[src/rtl/pc_sequencer.sv]
// rtl/pc_sequencer.sv - RV32I multi-cycle program-counter sequencer
module pc_sequencer #(
    parameter logic [31:0] RESET_PC    = 32'h0000_0000,
    parameter logic [31:0] TRAP_VECTOR = 32'h0000_0100
) (
    input  logic        clk,
    input  logic        rst_n,
    output logic        imem_req,
    output logic [31:0] imem_addr,
    input  logic        imem_gnt,
    input  logic        is_branch,
    input  logic        is_jal,
    input  logic        is_jalr,
    input  logic [2:0]  funct3,
    input  logic [31:0] rs1_data,
    input  logic [31:0] rs2_data,
    input  logic [31:0] imm,
    input  logic        stall,
    input  logic        halt_req,
    output logic [31:0] pc,
    output logic [31:0] pc_plus_4,
    output logic [1:0]  next_pc_sel,
    output logic [31:0] next_pc,
    output logic        taken,
    output logic        commit,
    output logic        trap,
    output logic        halted,
    output logic [31:0] instret
);

    localparam logic [2:0] S_IDLE  = 3'd0;
    localparam logic [2:0] S_FETCH = 3'd1;
    localparam logic [2:0] S_EXEC  = 3'd2;
    localparam logic [2:0] S_TRAP  = 3'd3;
    localparam logic [2:0] S_HALT  = 3'd4;

    logic [2:0]  state_q, state_d;
    logic [31:0] pc_q, pc_d;
    logic [31:0] instret_q, instret_d;
    logic        cond_true;
    logic        misaligned;
    logic [31:0] jalr_target;

    always_comb begin
        cond_true = 1'b0;
        case (funct3)
            3'b000:  cond_true = (rs1_data == rs2_data);
            3'b001:  cond_true = (rs1_data != rs2_data);
            3'b100:  cond_true = ($signed(rs1_data) <  $signed(rs2_data));
            3'b101:  cond_true = ($signed(rs1_data) >= $signed(rs2_data));
            3'b110:  cond_true = (rs1_data <  rs2_data);
            3'b111:  cond_true = (rs1_data >= rs2_data);
            default: cond_true = 1'b0;
        endcase
    end

    assign pc_plus_4   = pc_q + 32'd4;
    assign jalr_target = (rs1_data + imm) & ~32'd1;

    always_comb begin
        next_pc_sel = 2'b00;
        if (state_q == S_EXEC) begin
            if (is_jalr)
                next_pc_sel = 2'b10;
            else if (is_jal || (is_branch && cond_true))
                next_pc_sel = 2'b01;
        end
    end

    always_comb begin
        next_pc = pc_plus_4;
        case (next_pc_sel)
            2'b01:   next_pc = pc_q + imm;
            2'b10:   next_pc = jalr_target;
            default: next_pc = pc_plus_4;
        endcase
    end

    assign taken      = (next_pc_sel != 2'b00);
    assign misaligned = taken && (next_pc[1:0] != 2'b00);

    // halt_req outranks stall and any retirement in EXEC
    assign commit = (state_q == S_EXEC) && !halt_req && !stall && !misaligned;

    always_comb begin
        state_d   = state_q;
        pc_d      = pc_q;
        instret_d = instret_q;
        case (state_q)
            S_IDLE:  state_d = S_FETCH;
            S_FETCH: begin
                if (halt_req)
                    state_d = S_HALT;
                else if (imem_gnt)
                    state_d = S_EXEC;
            end
            S_EXEC: begin
                if (halt_req)
                    state_d = S_HALT;
                else if (!stall) begin
                    if (misaligned)
                        state_d = S_TRAP;
                    else begin
                        pc_d      = next_pc;
                        instret_d = instret_q + 32'd1;
                        state_d   = S_FETCH;
                    end
                end
            end
            S_TRAP: begin
                pc_d    = TRAP_VECTOR;
                state_d = S_FETCH;
            end
            S_HALT:  state_d = S_HALT;
            default: state_d = S_IDLE;
        endcase
    end

    always_ff @(posedge clk or negedge rst_n) begin
        if (!rst_n) begin
            state_q   <= S_IDLE;
            pc_q      <= RESET_PC;
            instret_q <= 32'd0;
        end else begin
            state_q   <= state_d;
            pc_q      <= pc_d;
            instret_q <= instret_d;
        end
    end

    assign imem_req  = (state_q == S_FETCH);
    assign imem_addr = pc_q;
    assign pc        = pc_q;
    assign trap      = (state_q == S_TRAP);
    assign halted    = (state_q == S_HALT);
    assign instret   = instret_q;

endmodule

[config.mk]
export PLATFORM = asap7
export DESIGN_NAME = pc_sequencer
export DESIGN_NICKNAME = d
export VERILOG_FILES = /design/src/rtl/pc_sequencer.sv
export SDC_FILE = /design/constraint.sdc
export NUM_CORES = 1
export LEC_CHECK = 0
export BUFFER_PORTS_ARGS = -buffer_cell BUFx2_ASAP7_75t_R
export CORE_MARGIN = 1
export CORE_UTILIZATION = 38
export CORNER = TC
export DETAILED_ROUTE_END_ITERATION = 7
export GPL_ROUTABILITY_DRIVEN = 0
export PLACE_DENSITY_LB_ADDON = 0.15
export SETUP_SLACK_MARGIN = 10.0
export SLEW_MARGIN = 40
export SYNTH_ARGS = -nofsm -noshare
export SYNTH_HDL_FRONTEND = slang
export SYNTH_SLANG_ARGS = --single-unit
[constraint.sdc]
# times in ps, capacitances in fF
create_clock -name clk -period 620 [get_ports clk]
set_clock_uncertainty 20 [all_clocks]
set_input_delay 62 -clock clk [delete_from_list [all_inputs] [get_ports clk]]
set_output_delay 62 -clock clk [all_outputs]
set_load 2 [all_outputs]
## Word-level counts from Yosys, hierarchy flattened

Cells that the tools add are included.

| word-level totals | value |
|---|---|
| flip-flop bits (word level) | 67 |
| word-level logic and storage cells | 65 |

| cells by class | value |
|---|---|
| bitwise operators | 3 |
| order comparisons | 4 |
| equality and inequality tests | 18 |
| add/sub/neg operators | 4 |
| reductions and logical operators | 18 |
| mux-type cells | 15 |

Operators by type and width:

| kind | number |
|---|---|
| 32-bit one-hot mux with 2 select lines | 2 |
| 32-bit two-way mux | 3 |
| 32-bit adder | 2 |
| 32-bit greater-or-equal comparator | 2 |
| 32-bit less-than comparator | 2 |
| 32-bit by 1-bit adder with 32-bit output, second input constant | 1 |
| 32-bit by 3-bit adder with 32-bit output, second input constant | 1 |
| 32-bit equality test | 1 |
| 32-bit inequality test | 1 |
| 3-bit equality test, second input constant | 5 |
| 3-bit two-way mux | 4 |
| 3-bit one-hot mux with 4 select lines | 1 |
| 4-bit AND reduction | 2 |
| 3-bit by 1-bit equality test with 1-bit output, second input constant | 2 |
| 3-bit by 2-bit equality test with 1-bit output, second input constant | 2 |
| 3-bit logical NOT | 2 |
| 2-bit two-way mux | 3 |
| 2-bit inequality test, second input constant | 3 |
| 1-bit one-hot mux with 6 select lines | 1 |
| 2-bit nonzero test | 3 |
| 1-bit logical AND | 5 |
| 1-bit logical NOT | 3 |
| 3-bit by 1-bit inequality test with 1-bit output, second input constant | 1 |
| 3-bit inequality test, second input constant | 1 |
| 7 further kinds | 9 |

## Logic depth before layout (Yosys ltp)

Gate-level depths: netlist of the first run.

| logic depth | value |
|---|---|
| depth after elaboration | 15 |
| depth in mapped cells | 16 |
| depth with buffers taken out | 15 |

## Worst setup path after synthesis of the first run

Ideal clock, no wire load.

| timing path | value |
|---|---|
| kind | flip-flop to output port |
| start point | register pc_q[2] (netlist: imem_addr[2]) |
| end point | output port next_pc[31] |
| stages on the path, launching flop included | 13 |
| arrival | 604.3 ps |
| slack | -66.3 ps |
| buffers on the path | 0 |
| cell sequence | DFFASRHQNx1 > OR5x1 > OR5x1 > OR4x1 > OR3x1 > OR3x1 > OR3x1 > OR5x1 > OR3x1 > OR4x1 > XNOR2x2 > OA222x2 > INVx1 |

| on the way | value |
|---|---|
| word-level cells in the longest chain between the ends | 2 |

RTL lines:

| what | line | RTL |
|---|---|---|
| start: declaration | 38 | `logic [31:0] pc_q, pc_d;` |
| start signal: assignment | 126 | `pc_q <= pc_d;` |
| 32-bit by 3-bit adder with 32-bit output / 32-bit adder (equally long branches) | 57, 73 |  |
| 32-bit one-hot mux with 2 select lines * | 72 | `case (next_pc_sel)` |
| end: declaration | 23 | `output logic [31:0] next_pc,` |

Every way passes the cells marked *; elsewhere a longest branch is shown, timed or not.

## Final worst setup path of the first run

| timing path | value |
|---|---|
| start point | register pc_q[6] (netlist: imem_addr[6]) |
| end point | output port next_pc[31] |

Same word-level chain as after synthesis.

==> results.md, run 1 <==
- Synthesis produced a netlist whose cell count is around 1100.
- Sorting the synthesized cells by area gives the leading types as DFFASRHQNx1 18%, XNOR2x2 14%, XOR2x2 8.8%.
- Setup repair after global routing could not meet its margin everywhere.
- The distinct cell type count of the synthesized netlist is 40.
- Compared with the post-synthesis result, the final layout area differs by 20.3%.
- The startpoint of the worst register-to-register path is instret[2].
- After synthesis, flip-flops and latches occupy approximately 18% of the total area.
- Dividing total power by cell area gives a power density of 3660 nW/µm².
- The detailed-route vias per instance is about 7.5.
- Walking the worst path, the cells encountered are OR5x1, OR5x1, OR4x1, OR3x1, OR3x1, OR3x1, OR5x1, OR3x1, OR4x1, XNOR2x2, OA222x2, INVx2, BUFx6f.
- In this run the worst hold path is classified as input port to async pin.
- The count of pins over their slew limit came to 0.
- The post-layout instance area is roughly 170 µm².
- The final critical path takes up 111% of the cycle.
- The number of buffers inserted by port buffering is 273.
- The remaining max-slew budget at the tightest pin is between 40% and 50%.
- The slowest stage of the critical path is the DFFASRHQNx1 cell.
- The startpoint of the worst setup timing path is imem_addr[6].
- Per report_power, the clock group accounts for between 10% and 20% of the total.
- The global-route usage over all layers is a little over a tenth.
- The routed wire length is 4.14 mm.
- The final setup violation count is 14.
- The category of the worst setup path launch point is a register.
- The total M3 wirelength after detailed routing is 1.92 mm.
- The switching power is ~0.00027 W.
- In this run switching power makes up ~44% of total power.
- The biggest area consumer among synthesized cells is DFFASRHQNx1.
- Cell internal power was estimated by the tool at roughly 0.00034 W.
- The share of synthesized cell area in full adder, half adder and majority cells is under 10%.
- The maximum achievable frequency is approximately 1500 MHz.
- Summing the areas of all xor and xnor instances in the mapped netlist gives between 20% and 30% of the synthesized area.
- The run finished, with violations left.
- For this run, the detailed router's first-pass iteration total came to 4.
- The minimum period implied by the final worst setup slack is approximately 690 ps.
- The nature of the critical path endpoint is an output pin.
- The combinational group share of total power is 66.9%.
- The synthesized-area fraction occupied by and/or/nand/nor cells is a little under a fifth.
- The H-tree depth reported by CTS is 3.
- The M4 routed wirelength is about 400 µm.
- The largest family of logic cells by synthesized area is compound AO/OA/AOI/OAI gates.
- The layout cell share with drive strength beyond 1 is between 50% and 60%.
- For this configuration, the core starts out at a cell density of ~39%.
- The CTS tree is done.
- The remaining antenna violation count is 0.
- The synthesized area divided by synthesized cell count is 0.123 µm².
- STA puts the critical path data arrival time at between 600 and 700 ps.
- The area enclosed by the die boundary is 451 µm².
- The analysis attributes to cell leakage a power of about 160 nW.
- The tool flagged a number of max-cap violations equal to 0.
- The total number of nets in the final design is around 1600.
- The clock latency at the later pin of the worst-skew pair is about 67 ps.
- The number of global-route vias before repair is ~11000.
- After filler insertion, the fill cell instance count of the layout stands at around 2100.
- The maximum number of pins on one net before global-route repair is 41.
- The final reports fail on negative setup slack.
- The share of the synthesized area in the top cell type is ~18%.
- The post-route setup TNS is -502 ps.
- Data on the critical path is required at its endpoint by 538 ps.
- The clock edge transition at the registers on the reported setup and hold paths is approximately 29 ps.
- The fraction of the mapped netlist area in compound gates is about a quarter.
- In the final routing, the length of wire on M2 measures between 1.5 and 2 mm.
- At the pin with the least slew margin, the transition time is around 160 ps.
- The cell area reported after detailed placement is ~160 µm².
- The total count of hold-check failures in the final report came to 0.
- The area of the core is 362 µm².
- The maximum vdd ir drop is 1.31 mV.
- The proportion of power drawn by flip-flops and latches is around 18%.
- The total congestion overflow is 0.
- The highest routed metal layer is M5.
- The count of unresolved DRC violations after routing is 0.
- For this run, the number of Yosys warnings is 1.
- The setup path with the least slack is of type register to output pin.
- The overall via count from detail_route is roughly 12000.
- The die extent in x is approximately 21 µm.
- The clock passes through at most 2 buffers.
- The die is 21.2 µm tall.
- Dividing the detail-routed wire length by the instance count gives approximately 2.6 µm.
- The maximum fanout count along the critical path is 3.
- The first-pass GRT wire length is 6.04 mm.
- The post-DP HPWL is around 3.4 mm.
- The count of routing violations after the opening detailed-route iteration is roughly 300.
- The most numerous cell on the critical path is OR3x1.
- The maximum single-stage delay on the critical path is 64 ps.
- The library cell used as clock root buffer is BUFx4.
- The flop and latch count out of synthesis is 67.
- The least setup slack across all paths after layout is -66.7 ps.
- The clock sink count is 67.
- The number of I/O pins is roughly 270.
- The number of buffers created by CTS is 9.
- The mapped netlist covers 140 µm².
- The number of antenna diodes in the final layout is 0.
- After floorplanning, the core was divided into 70 placement rows.
-- area by class of cell --
class                   instances  area [µm²]  area share [%]
inverters                     128        5.66            3.35
clock buffers                   9       0.919           0.544
tie cells                      67        2.93            1.73
repair buffers                350        27.7            16.4
flip-flops and latches         67        25.4            15.0
clock inverters                 7        1.15           0.682
multi-input cells             832         101            59.9
well taps                     140        4.08            2.42
-- stage by stage --
step           utilization (%)  instances  power (W)  hold WS, ps  worst slack, ps
2_1_floorplan                -       1209   0.000416         20.8            -49.2
3_3_place_gp              45.3       1566   0.000515         52.3             14.5
3_5_place_dp              45.3       1566   0.000515         52.5             8.62
4_1_cts                   46.3       1590   0.000615        0.442            -66.9
5_1_grt                   46.6       1600   0.000642         5.05            -85.1
6_report                  46.6       1600   0.000618         5.28            -66.7
-- flip-flops by register name, summed over array words and instances (netlist names) --
signal	cells
instret	32
state_q	3
imem_addr	32
-- path summary, 6_finish.rpt --
check | slack, ps | depth (start not counted) | end
worst max-delay path | -67 | 13 | next_pc[31]
worst min-delay path | 5 | 2 | imem_addr[28]
worst max register to register | 19 | 12 | instret[31]
worst min register to register | 52 | 1 | imem_addr[31]
max in group asynchronous | 449 | 3 | imem_addr[8]
min in group clk | 9 | 4 | state_q[1]
-- critical path, delay by kind of cell, from the launching register on --
kind            cells  cell delay, ps
compound gates      1              38
xor+xnor            1              32
flops               1              64
buf+inv             2              26
simple gates        9             376
-- routing by layer --
layer | vias to the layer above | track usage (%)
M1 | 4454 | -
M2 | 6611 | 25.4
M3 | 748 | 21.1
M4 | 171 | 3.53
M5 | 0 | 2.06
M6 | 0 | 0
M7 | - | 0
-- cells by family (layout without fill, tap and decap cells) --
logic type | Yosys count | count (layout)
buffers and inverters | 243 | 494
XOR/XNOR | 201 | 201
AO/OA/AOI/OAI | 270 | 270
flip-flops | 67 | 67
AND/OR/NAND/NOR | 295 | 295
other | 1 | 67
adder cells (fa/ha/maj) | 66 | 66
-- power by group through the flow --
stage	sequential (W)	combinational, W	clock, W
floorplan	0.000115	0.000302	0
global placement	0.000113	0.000402	0
detailed placement	0.000113	0.000402	0
CTS	0.000110	0.000409	0.0000955
global route	0.000111	0.000431	0.000100
finish	0.000111	0.000414	0.0000939
-- layout by cell type (no fill, tap or decap), types with 8 or more instances in the layout --
cell / instances
AND2x2: 113
XOR2x2: 77
OA21x2: 18
BUFx2: 256
AO32x1: 19
AO21x1: 67
DFFASRHQNx1: 67
NAND2x1: 21
XNOR2x2: 123
OR3x1: 43
BUFx4: 9
OR4x1: 17
MAJx2: 64
TIEHIx1: 67
AO221x1: 33
BUFx3: 80
AND4x1: 8
NOR2x1: 11
OR2x2: 30
AO222x2: 8
OA211x2: 20
AND3x1: 38
BUFx6f: 14
AO31x2: 8
AOI21x1: 14
AO22x1: 44
INVx1: 124
OAI21x1: 21
-- Yosys cell counts --
| library cell | number |
|---|---|
| OAI22x1 | 3 |
| OA211x2 | 20 |
| AO211x2 | 3 |
| AND4x1 | 8 |
| BUFx3 | 1 |
| OA222x2 | 1 |
| AND2x2 | 115 |
| NOR3x1 | 1 |
| OAI21x1 | 21 |
| OA31x2 | 1 |
| AO222x2 | 8 |
| DFFASRHQNx1 | 67 |
| NAND2x1 | 21 |
| AND3x1 | 38 |
| TIEHIx1 | 1 |
| NOR2x1 | 11 |
| AO221x1 | 33 |
| OR2x2 | 30 |
| XOR2x2 | 77 |
| AO31x2 | 8 |
| AOI22x1 | 2 |
| AO32x1 | 19 |
| NAND3x1 | 3 |
| OR5x1 | 6 |
| AND5x1 | 2 |
| MAJx2 | 64 |
| XNOR2x1 | 1 |
| OA21x2 | 18 |
| INVx1 | 128 |
| OR3x1 | 43 |
| XNOR2x2 | 123 |
| OR4x1 | 17 |
| AO22x1 | 44 |
| AOI211x1 | 1 |
| BUFx2 | 114 |
| AOI21x1 | 14 |
| OA22x2 | 4 |
| FAx1 | 2 |
| AO21x1 | 68 |
| AOI221x1 | 2 |
-- repair_timing --
action | 4_1_cts | 5_1_grt
cloned | 0 | 0
pin swaps | 7 | 7
setup buffers | 7 | 10
gates resized for setup | 26 | 13
endpoints found under the setup margin | 18 | 30
endpoints found under the hold margin | 6 | 2
hold buffers | 1 | 1
(Power assumes the default switching activity.)
==> run 2: changes to the inputs <==
SKIP_CTS_REPAIR_TIMING = 1   (was unset)
clock period = 739 ps   (was 620 ps; I/O delays follow)
==> run 2 against run 1 <==
  * The run now ends clean
  * Global-route usage decreased by 0.23 points
  * Non-clock buffer count decreased by 47
  * Die area unchanged
  * Critical path depth unchanged
  * Via count decreased by 1.9%
  * Routed wire length decreased by 2.7%
  * Critical path type unchanged
  * Largest cell class unchanged
==> results.md, run 2 (synthesis gave the netlist of run 1 again) <==
- The initial cell density of the core is 38.8% (unchanged).
- The count of routing violations after the opening detailed-route iteration was 212 (-29%).
- The area of the core is 362 µm² (unchanged).
- The layout cell share with drive strength beyond 1 was 56.1% (-1.6 points).
- The number of max-cap violations is 0 (unchanged).
- The detailed-router iteration count before antenna repair is 4 (unchanged).
- The cell area reported after detailed placement is 160 µm² (-2.4%).
- The detailed-route vias per instance was 7.57 (+1.0%).
- The signal on the critical path passes through OR5x1, OR5x1, OR4x1, OR3x1, OR3x1, OR3x1, OR5x1, OR3x2, BUFx3, OR3x1, XNOR2x1, AO221x1, BUFx3.
- The die height is 21.2 µm (unchanged).
- The remaining antenna violation count is 0 (unchanged).
- The total number of nets in the final design is 1517 (-3.0%).
- The count of unresolved DRC violations after routing came to 0 (unchanged).
- The number of buffers inserted by port buffering came to 273 (unchanged).
- The row count is 70 (unchanged).
- The library cell used as clock root buffer is BUFx4.
- Derived from the worst setup path, the maximum achievable clock frequency is 1360 MHz.
- The maximum fanout count along the critical path is 4 (+1).
- The power per cell area is 3050 nW/µm² (-17%).
- The maximum vdd ir drop came to 1.31 mV (-0.27%).
- The remaining max-slew budget at the tightest pin is 57.5% (+7.6 points).
- The area growth from synthesis to final layout is 17.0%.
- The number of buffer and inverter instances along the worst setup path came to 2 (unchanged).
- In this run the critical register-to-register path is launched from instret[0].
- The maximum buffer depth of the clock tree is 2 (unchanged).
- The family with the most delay on the worst path is simple AND/OR/NAND/NOR gates.
- The library cells used most frequently in the layout, excluding fill and tap cells, are 269 x BUFx2, 127 x INVx1, 123 x XNOR2x2, 115 x AND2x2, 77 x XOR2x2.
- The count of pins over their slew limit is 0 (unchanged).
- The area enclosed by the die boundary is 451 µm² (unchanged).
- The number of global-route vias before repair is 10500 (-2.2%).
- The overall via count from detail_route is 11800 (-1.9%).
- The M2 wire length is 1.65 mm (-1.9%).
- The post-route setup TNS came to 0 ps (+502 ps).
- The per-cell routed wire length is 2.59 µm (+0.21%).
- The total count of hold-check failures in the final report is 0 (unchanged).
- The post-DP HPWL was 3.32 mm (-3.6%).
- The M4 routed wirelength is 395 µm (-1.5%).
- The global-route usage over all layers came to 10.5% (-0.23 points).
- The minimum period implied by the final worst setup slack is between 700 and 800 ps.
- The critical path data required time is 645 ps (+107 ps).
- The static leakage power was 146 nW (-6.6%).
- The die extent in x was 21.2 µm (unchanged).
- The slack of the worst reg-to-reg path is 79 ps (+60 ps).
- The clock latency at the later pin of the worst-skew pair is 67 ps (about the same).
- The H-tree depth reported by CTS is 3 (unchanged).
- The post-layout instance area is 164 µm² (-2.8%).
- The category of the worst setup path launch point is a register.
- By instance count, the cell type seen most on the critical path is OR3x1.
- The run finished with clean final reports.
- The critical path arrival is 642 ps (+37 ps).
- The tightest min-delay check is of the input port to async pin type.
- The final setup violation count is 0 (-14).
- The critical path is of the register to output pin type.
- The fraction of the cycle the final worst path needs is ~100%.
- The most common cell after layout, fill and taps aside is BUFx2.
- The maximum single-stage delay on the critical path is 70 ps (+6 ps).
- Setup repair after global routing could not meet its margin everywhere.
- The end of the worst register-to-register path is instret[31].
- The number of inserted diodes is 0 (unchanged).
- The worst-path cell with the longest stage delay is DFFASRHQNx1.
- The first-pass GRT wire length is 5.91 mm (-2.3%).
- The clock sink count is 67 (unchanged).
- The worst hold margin is 10.9 ps (+5.66 ps).
- TritonCTS built the clock tree.
- The transition time at the pin with the least slew margin is 136 ps (-24.4 ps).
- The clock edge transition at the registers on the reported setup and hold paths was 27 ps (about the same).
- The total M3 wirelength after detailed routing is 1.85 mm (-3.9%).
- The number of cells traversed by the worst register-to-register path came to 12 (unchanged).
- The routed wire length is 4.02 mm (-2.7%).
- The total congestion overflow was 0 (unchanged).
- The maximum number of pins on one net before global-route repair is 68 (+66%).
- The nature of the critical path endpoint is an output pin.
- The number of I/O pins is 274 (unchanged).
- The number of buffers created by CTS is 9 (unchanged).
-- run 2: cell count changes in the layout (fill, tap and decap cells not counted), sizes merged --
cell	change
BUF	-47
-- run 2: final cells by class --
| cell class | instances | area, µm² |
|---|---|---|
| fill | 2035 | 198 |
| inverter | 128 | 5.61 |
| clock inverter | 7 | 1.14 |
| timing repair buffer | 303 | 23.2 |
| tie | 67 | 2.93 |
| sequential | 67 | 25.4 |
| tap | 140 | 4.08 |
| multi-input combinational | 832 | 101 |
| clock buffer | 9 | 0.919 |
-- run 2: metrics by stage --
stage | utilization, % | cells | power [W] | setup WS (ps)
floorplan | - | 1209 | 0.000349 | 40.8
global placement | 44.2 | 1521 | 0.000420 | 30.6
detailed placement | 44.2 | 1521 | 0.000420 | 23.2
CTS | 44.8 | 1537 | 0.000498 | -54.7
global route | 45.3 | 1553 | 0.000523 | -14.6
finish | 45.3 | 1553 | 0.000502 | 3.32
-- run 2: per-layer routing --
layer,track usage (%),share of wire [%],vias up
M1,-,-,4360
M2,25.1,41,6526
M3,20.0,46,710
M4,3.60,9.8,157
M5,2.30,3.2,0
M6,0,0,0
M7,0,0,-
-- run 2: worst max path at each step --
stage | end | startpoint | cells after the start
floorplan | next_pc[31] | imem_addr[2] | 12
global placement | next_pc[31] | imem_addr[5] | 13
detailed placement | next_pc[31] | imem_addr[5] | 13
CTS | next_pc[31] | imem_addr[5] | 13
global route | next_pc[30] | imem_addr[5] | 13
finish | next_pc[30] | imem_addr[5] | 13
-- run 2: tightest hold or removal path, cell delays in order --
cell and delay [ps]:
BUFx2 13, BUFx2 16, BUFx4 28
-- run 2: where the power goes --
part / total (W) / internal (W) / switching [W] / leakage [nW]
Sequential: 0.0000947 / 0.0000815 / 0.0000132 / 9.98
Clock: 0.0000777 / 0.0000279 / 0.0000497 / 1.97
Combinational: 0.000329 / 0.000168 / 0.000161 / 134
==> run 3: changes to the inputs <==
--- a/config.mk
+++ b/config.mk
@@ -12,5 +12,6 @@
 export DETAILED_ROUTE_END_ITERATION = 7
 export GPL_ROUTABILITY_DRIVEN = 0
-export PLACE_DENSITY_LB_ADDON = 0.15
+export GPL_TIMING_DRIVEN = 0
+export PLACE_DENSITY_LB_ADDON = 0.3
 export SETUP_SLACK_MARGIN = 10.0
 export SKIP_CTS_REPAIR_TIMING = 1
--- a/constraint.sdc
+++ b/constraint.sdc
@@ -4,3 +4,3 @@
 set_input_delay 73.9 -clock clk [delete_from_list [all_inputs] [get_ports clk]]
 set_output_delay 73.9 -clock clk [all_outputs]
-set_load 2 [all_outputs]
+set_load 5 [all_outputs]
==> run 3 against run 2 <==
  * The flow now finishes with violations (negative setup slack)
  * Sequential cell count unchanged
  * Critical path depth unchanged
  * Clock power grew 11%
  * Register-to-register slack barely moved
  * Combinational power is 17% higher
  * Cell area grew 2.9%
  * Hold slack lost 6.0 ps
  * Sequential power increased by 1%
  * First-iteration DRC count rose by 19%
  * Die area did not move
==> results.md, run 3 (synthesis gave the netlist of run 1 again) <==
- In the layout the commonest cells are 331 x BUFx2, 126 x INVx1, 123 x XNOR2x2, 115 x AND2x2, 77 x XOR2x2.
- The number of cells traversed by the worst register-to-register path is 12 (unchanged).
- The overall via count from detail_route is 12000 (+2.1%).
- The initial cell density of the core is 38.8% (unchanged).
- The maximum achievable frequency came to 1270 MHz (-6.5%).
- The final total power was 0.000568 W (+13%).
- The transition time at the pin with the least slew margin is 67.3 ps (-68.6 ps).
- The most common cell after layout, fill and taps aside is BUFx2.
- The share of the core filled with cells is 46.7% (+1.3 points).
- The total congestion overflow came to 0 (unchanged).
- By startpoint and endpoint, the worst setup path is classified as register to output pin.
- The least setup slack across all paths after layout is -47.6 ps (-50.9 ps).
- The clock edge transition at the registers on the reported setup and hold paths is 26 ps (about the same).
- The flow ran to the end, but the final reports show violations.
- The critical path arrival is 693 ps (+51 ps).
- The die height is 21.2 µm (unchanged).
- Setup repair after global routing could not meet its margin everywhere.
- The clock latency at the later pin of the worst-skew pair is 67 ps (about the same).
- The slack of the worst reg-to-reg path is 78 ps (about the same).
- The routed wire length was 4.09 mm (+1.7%).
- The worst hold margin was 4.91 ps (-6.03 ps).
- The number of max-cap violations is 0 (unchanged).
- The maximum buffer depth of the clock tree is 2 (unchanged).
- The first-pass GRT wire length is 5.96 mm (+0.86%).
- The post-route setup TNS is -190 ps (-190 ps).
- The number of buffers created by CTS is 9 (unchanged).
- The detailed-route vias per instance is 7.42 (-2.0%).
- The row count is 70 (unchanged).
- The remaining max-slew budget at the tightest pin came to 79.0% (+21 points).
- The maximum vdd ir drop was 1.71 mV (+31%).
- The final setup violation count is 7 (+7).
- The H-tree depth reported by CTS came to 3 (unchanged).
- The count of pins over their slew limit is 0 (unchanged).
- The total count of hold-check failures in the final report is 0 (unchanged).
- The per-cell routed wire length is 2.53 µm (-2.3%).
- The startpoint identified for the worst register-to-register timing path is instret[0].
- The number of I/O pins is 274 (unchanged).
- The checks that failed: negative setup slack.
- The number of global-route vias before repair is 10800 (+2.9%).
- The global-route usage over all layers was 10.6% (+0.12 points).
- The minimum period implied by the final worst setup slack is 787 ps (+50.9 ps).
- The CTS tree is done.
- The number of buffers inserted by port buffering came to 230 (-16%).
- The multi-input gate area in the final layout is 101 µm² (unchanged).
- The number of inserted filler cells in the final layout is 2028 (-0.34%).
- The fraction of the cycle the final worst path needs is 106% (+6.9 points).
- The number of inserted diodes is 0 (unchanged).
- The die extent in x is 21.2 µm (unchanged).
- The category of the worst setup path launch point is a register.
- The static leakage power is 155 nW (+6.8%).
- The clock sink count came to 67 (unchanged).
- The count of unresolved DRC violations after routing was 0 (unchanged).
- The cell area reported after detailed placement is 165 µm² (+2.9%).
- The post-layout instance area is 169 µm² (+2.9%).
- STA classifies the critical path endpoint as an output pin.
- The combined flip-flop and latch cell area is 25.4 µm² (unchanged).
- The area enclosed by the die boundary is 451 µm² (unchanged).
- The remaining antenna violation count is 0 (unchanged).
- The maximum number of pins on one net before global-route repair is 35 (-49%).
- The total number of nets in the final design is 1581 (+4.2%).
- The library cell used as clock root buffer is BUFx4.
- The post-DP HPWL is 3.41 mm (+2.7%).
- The critical path data required time is 645 ps (about the same).
- In this run the worst hold path is classified as input port to async pin.
- The power per cell area is 3360 nW/µm² (+9.9%).
- The area of the core is 362 µm² (unchanged).
- In this run the critical register-to-register path is captured at instret[31].
- The area growth from synthesis to final layout is 20.4%.
- The maximum fanout count along the critical path is 5 (+1).
- The count of routing violations after the opening detailed-route iteration was 253 (+19%).
- The layout cell share with drive strength beyond 1 is 58.1% (+2.0 points).
- The detailed-router iteration count before antenna repair is 4 (unchanged).
==> run 3: cell types whose count changed in the layout (fill, tap and decap cells not counted), moves of 2 or more <==
| cell | before | now |
|---|---|---|
| BUFx2 | 269 | 331 |
| BUFx6f | 2 | 8 |
| BUFx3 | 29 | 25 |
| CKINVDCx5p33 | 2 | 0 |
| BUFx10 | 0 | 2 |
==> run 3: worst max-delay path by stage <==
| stage | start | to | slack [ps] | depth (start not counted) |
|---|---|---|---|---|
| 6_report | imem_addr[3] | next_pc[31] | -48 | 13 |
| 5_1_grt | imem_addr[2] | next_pc[31] | -59 | 13 |
| 4_1_cts | imem_addr[2] | next_pc[31] | -108 | 13 |
| 3_5_place_dp | imem_addr[2] | next_pc[31] | -29 | 13 |
| 3_3_place_gp | imem_addr[2] | next_pc[31] | -28 | 13 |
| 2_1_floorplan | imem_addr[2] | next_pc[30] | 14 | 12 |
==> run 3: area by class of cell <==
class,count,share of cell area (%)
Buffer,113,4.88
Clock buffer,11,0.785
Timing Repair Buffer,254,11.8
Inverter,128,3.33
Tie cell,67,1.73
Sequential cell,67,15.0
Tap cell,140,2.41
Clock inverter,5,0.310
Multi-Input combinational cell,832,59.7
==> run 3: through the flow <==
stage | std cells | setup WS, ps
5_1_grt | 1617 | -58.8
3_5_place_dp | 1581 | -28.8
6_report | 1617 | -47.6
4_1_cts | 1597 | -108
3_3_place_gp | 1579 | -28.3
2_1_floorplan | 1209 | 14.2
==> run 3: worst max-delay path, cell delays in order (launching register included) <==
cell	delay, ps
DFFASRHQNx1	82
OR5x1	63
OR5x1	67
OR4x1	53
OR3x1	38
OR3x1	36
OR3x1	43
OR5x1	54
OR3x2	47
OR4x1	39
XNOR2x2	33
OA222x2	37
INVx2	9
BUFx6f	19
==> run 3: routing by layer <==
layer  GRT usage, %  routed length (µm)
M3             21.2                1960
M7                0                   0
M4             3.68                 441
M2             23.9                1520
M5             2.84                 163
M6                0                   0
==> run 3: report_power, final <==
group          switching [W]  internal [W]
sequential         0.0000145     0.0000815
combinational       0.000203      0.000182
clock              0.0000487     0.0000375
total               0.000266      0.000301
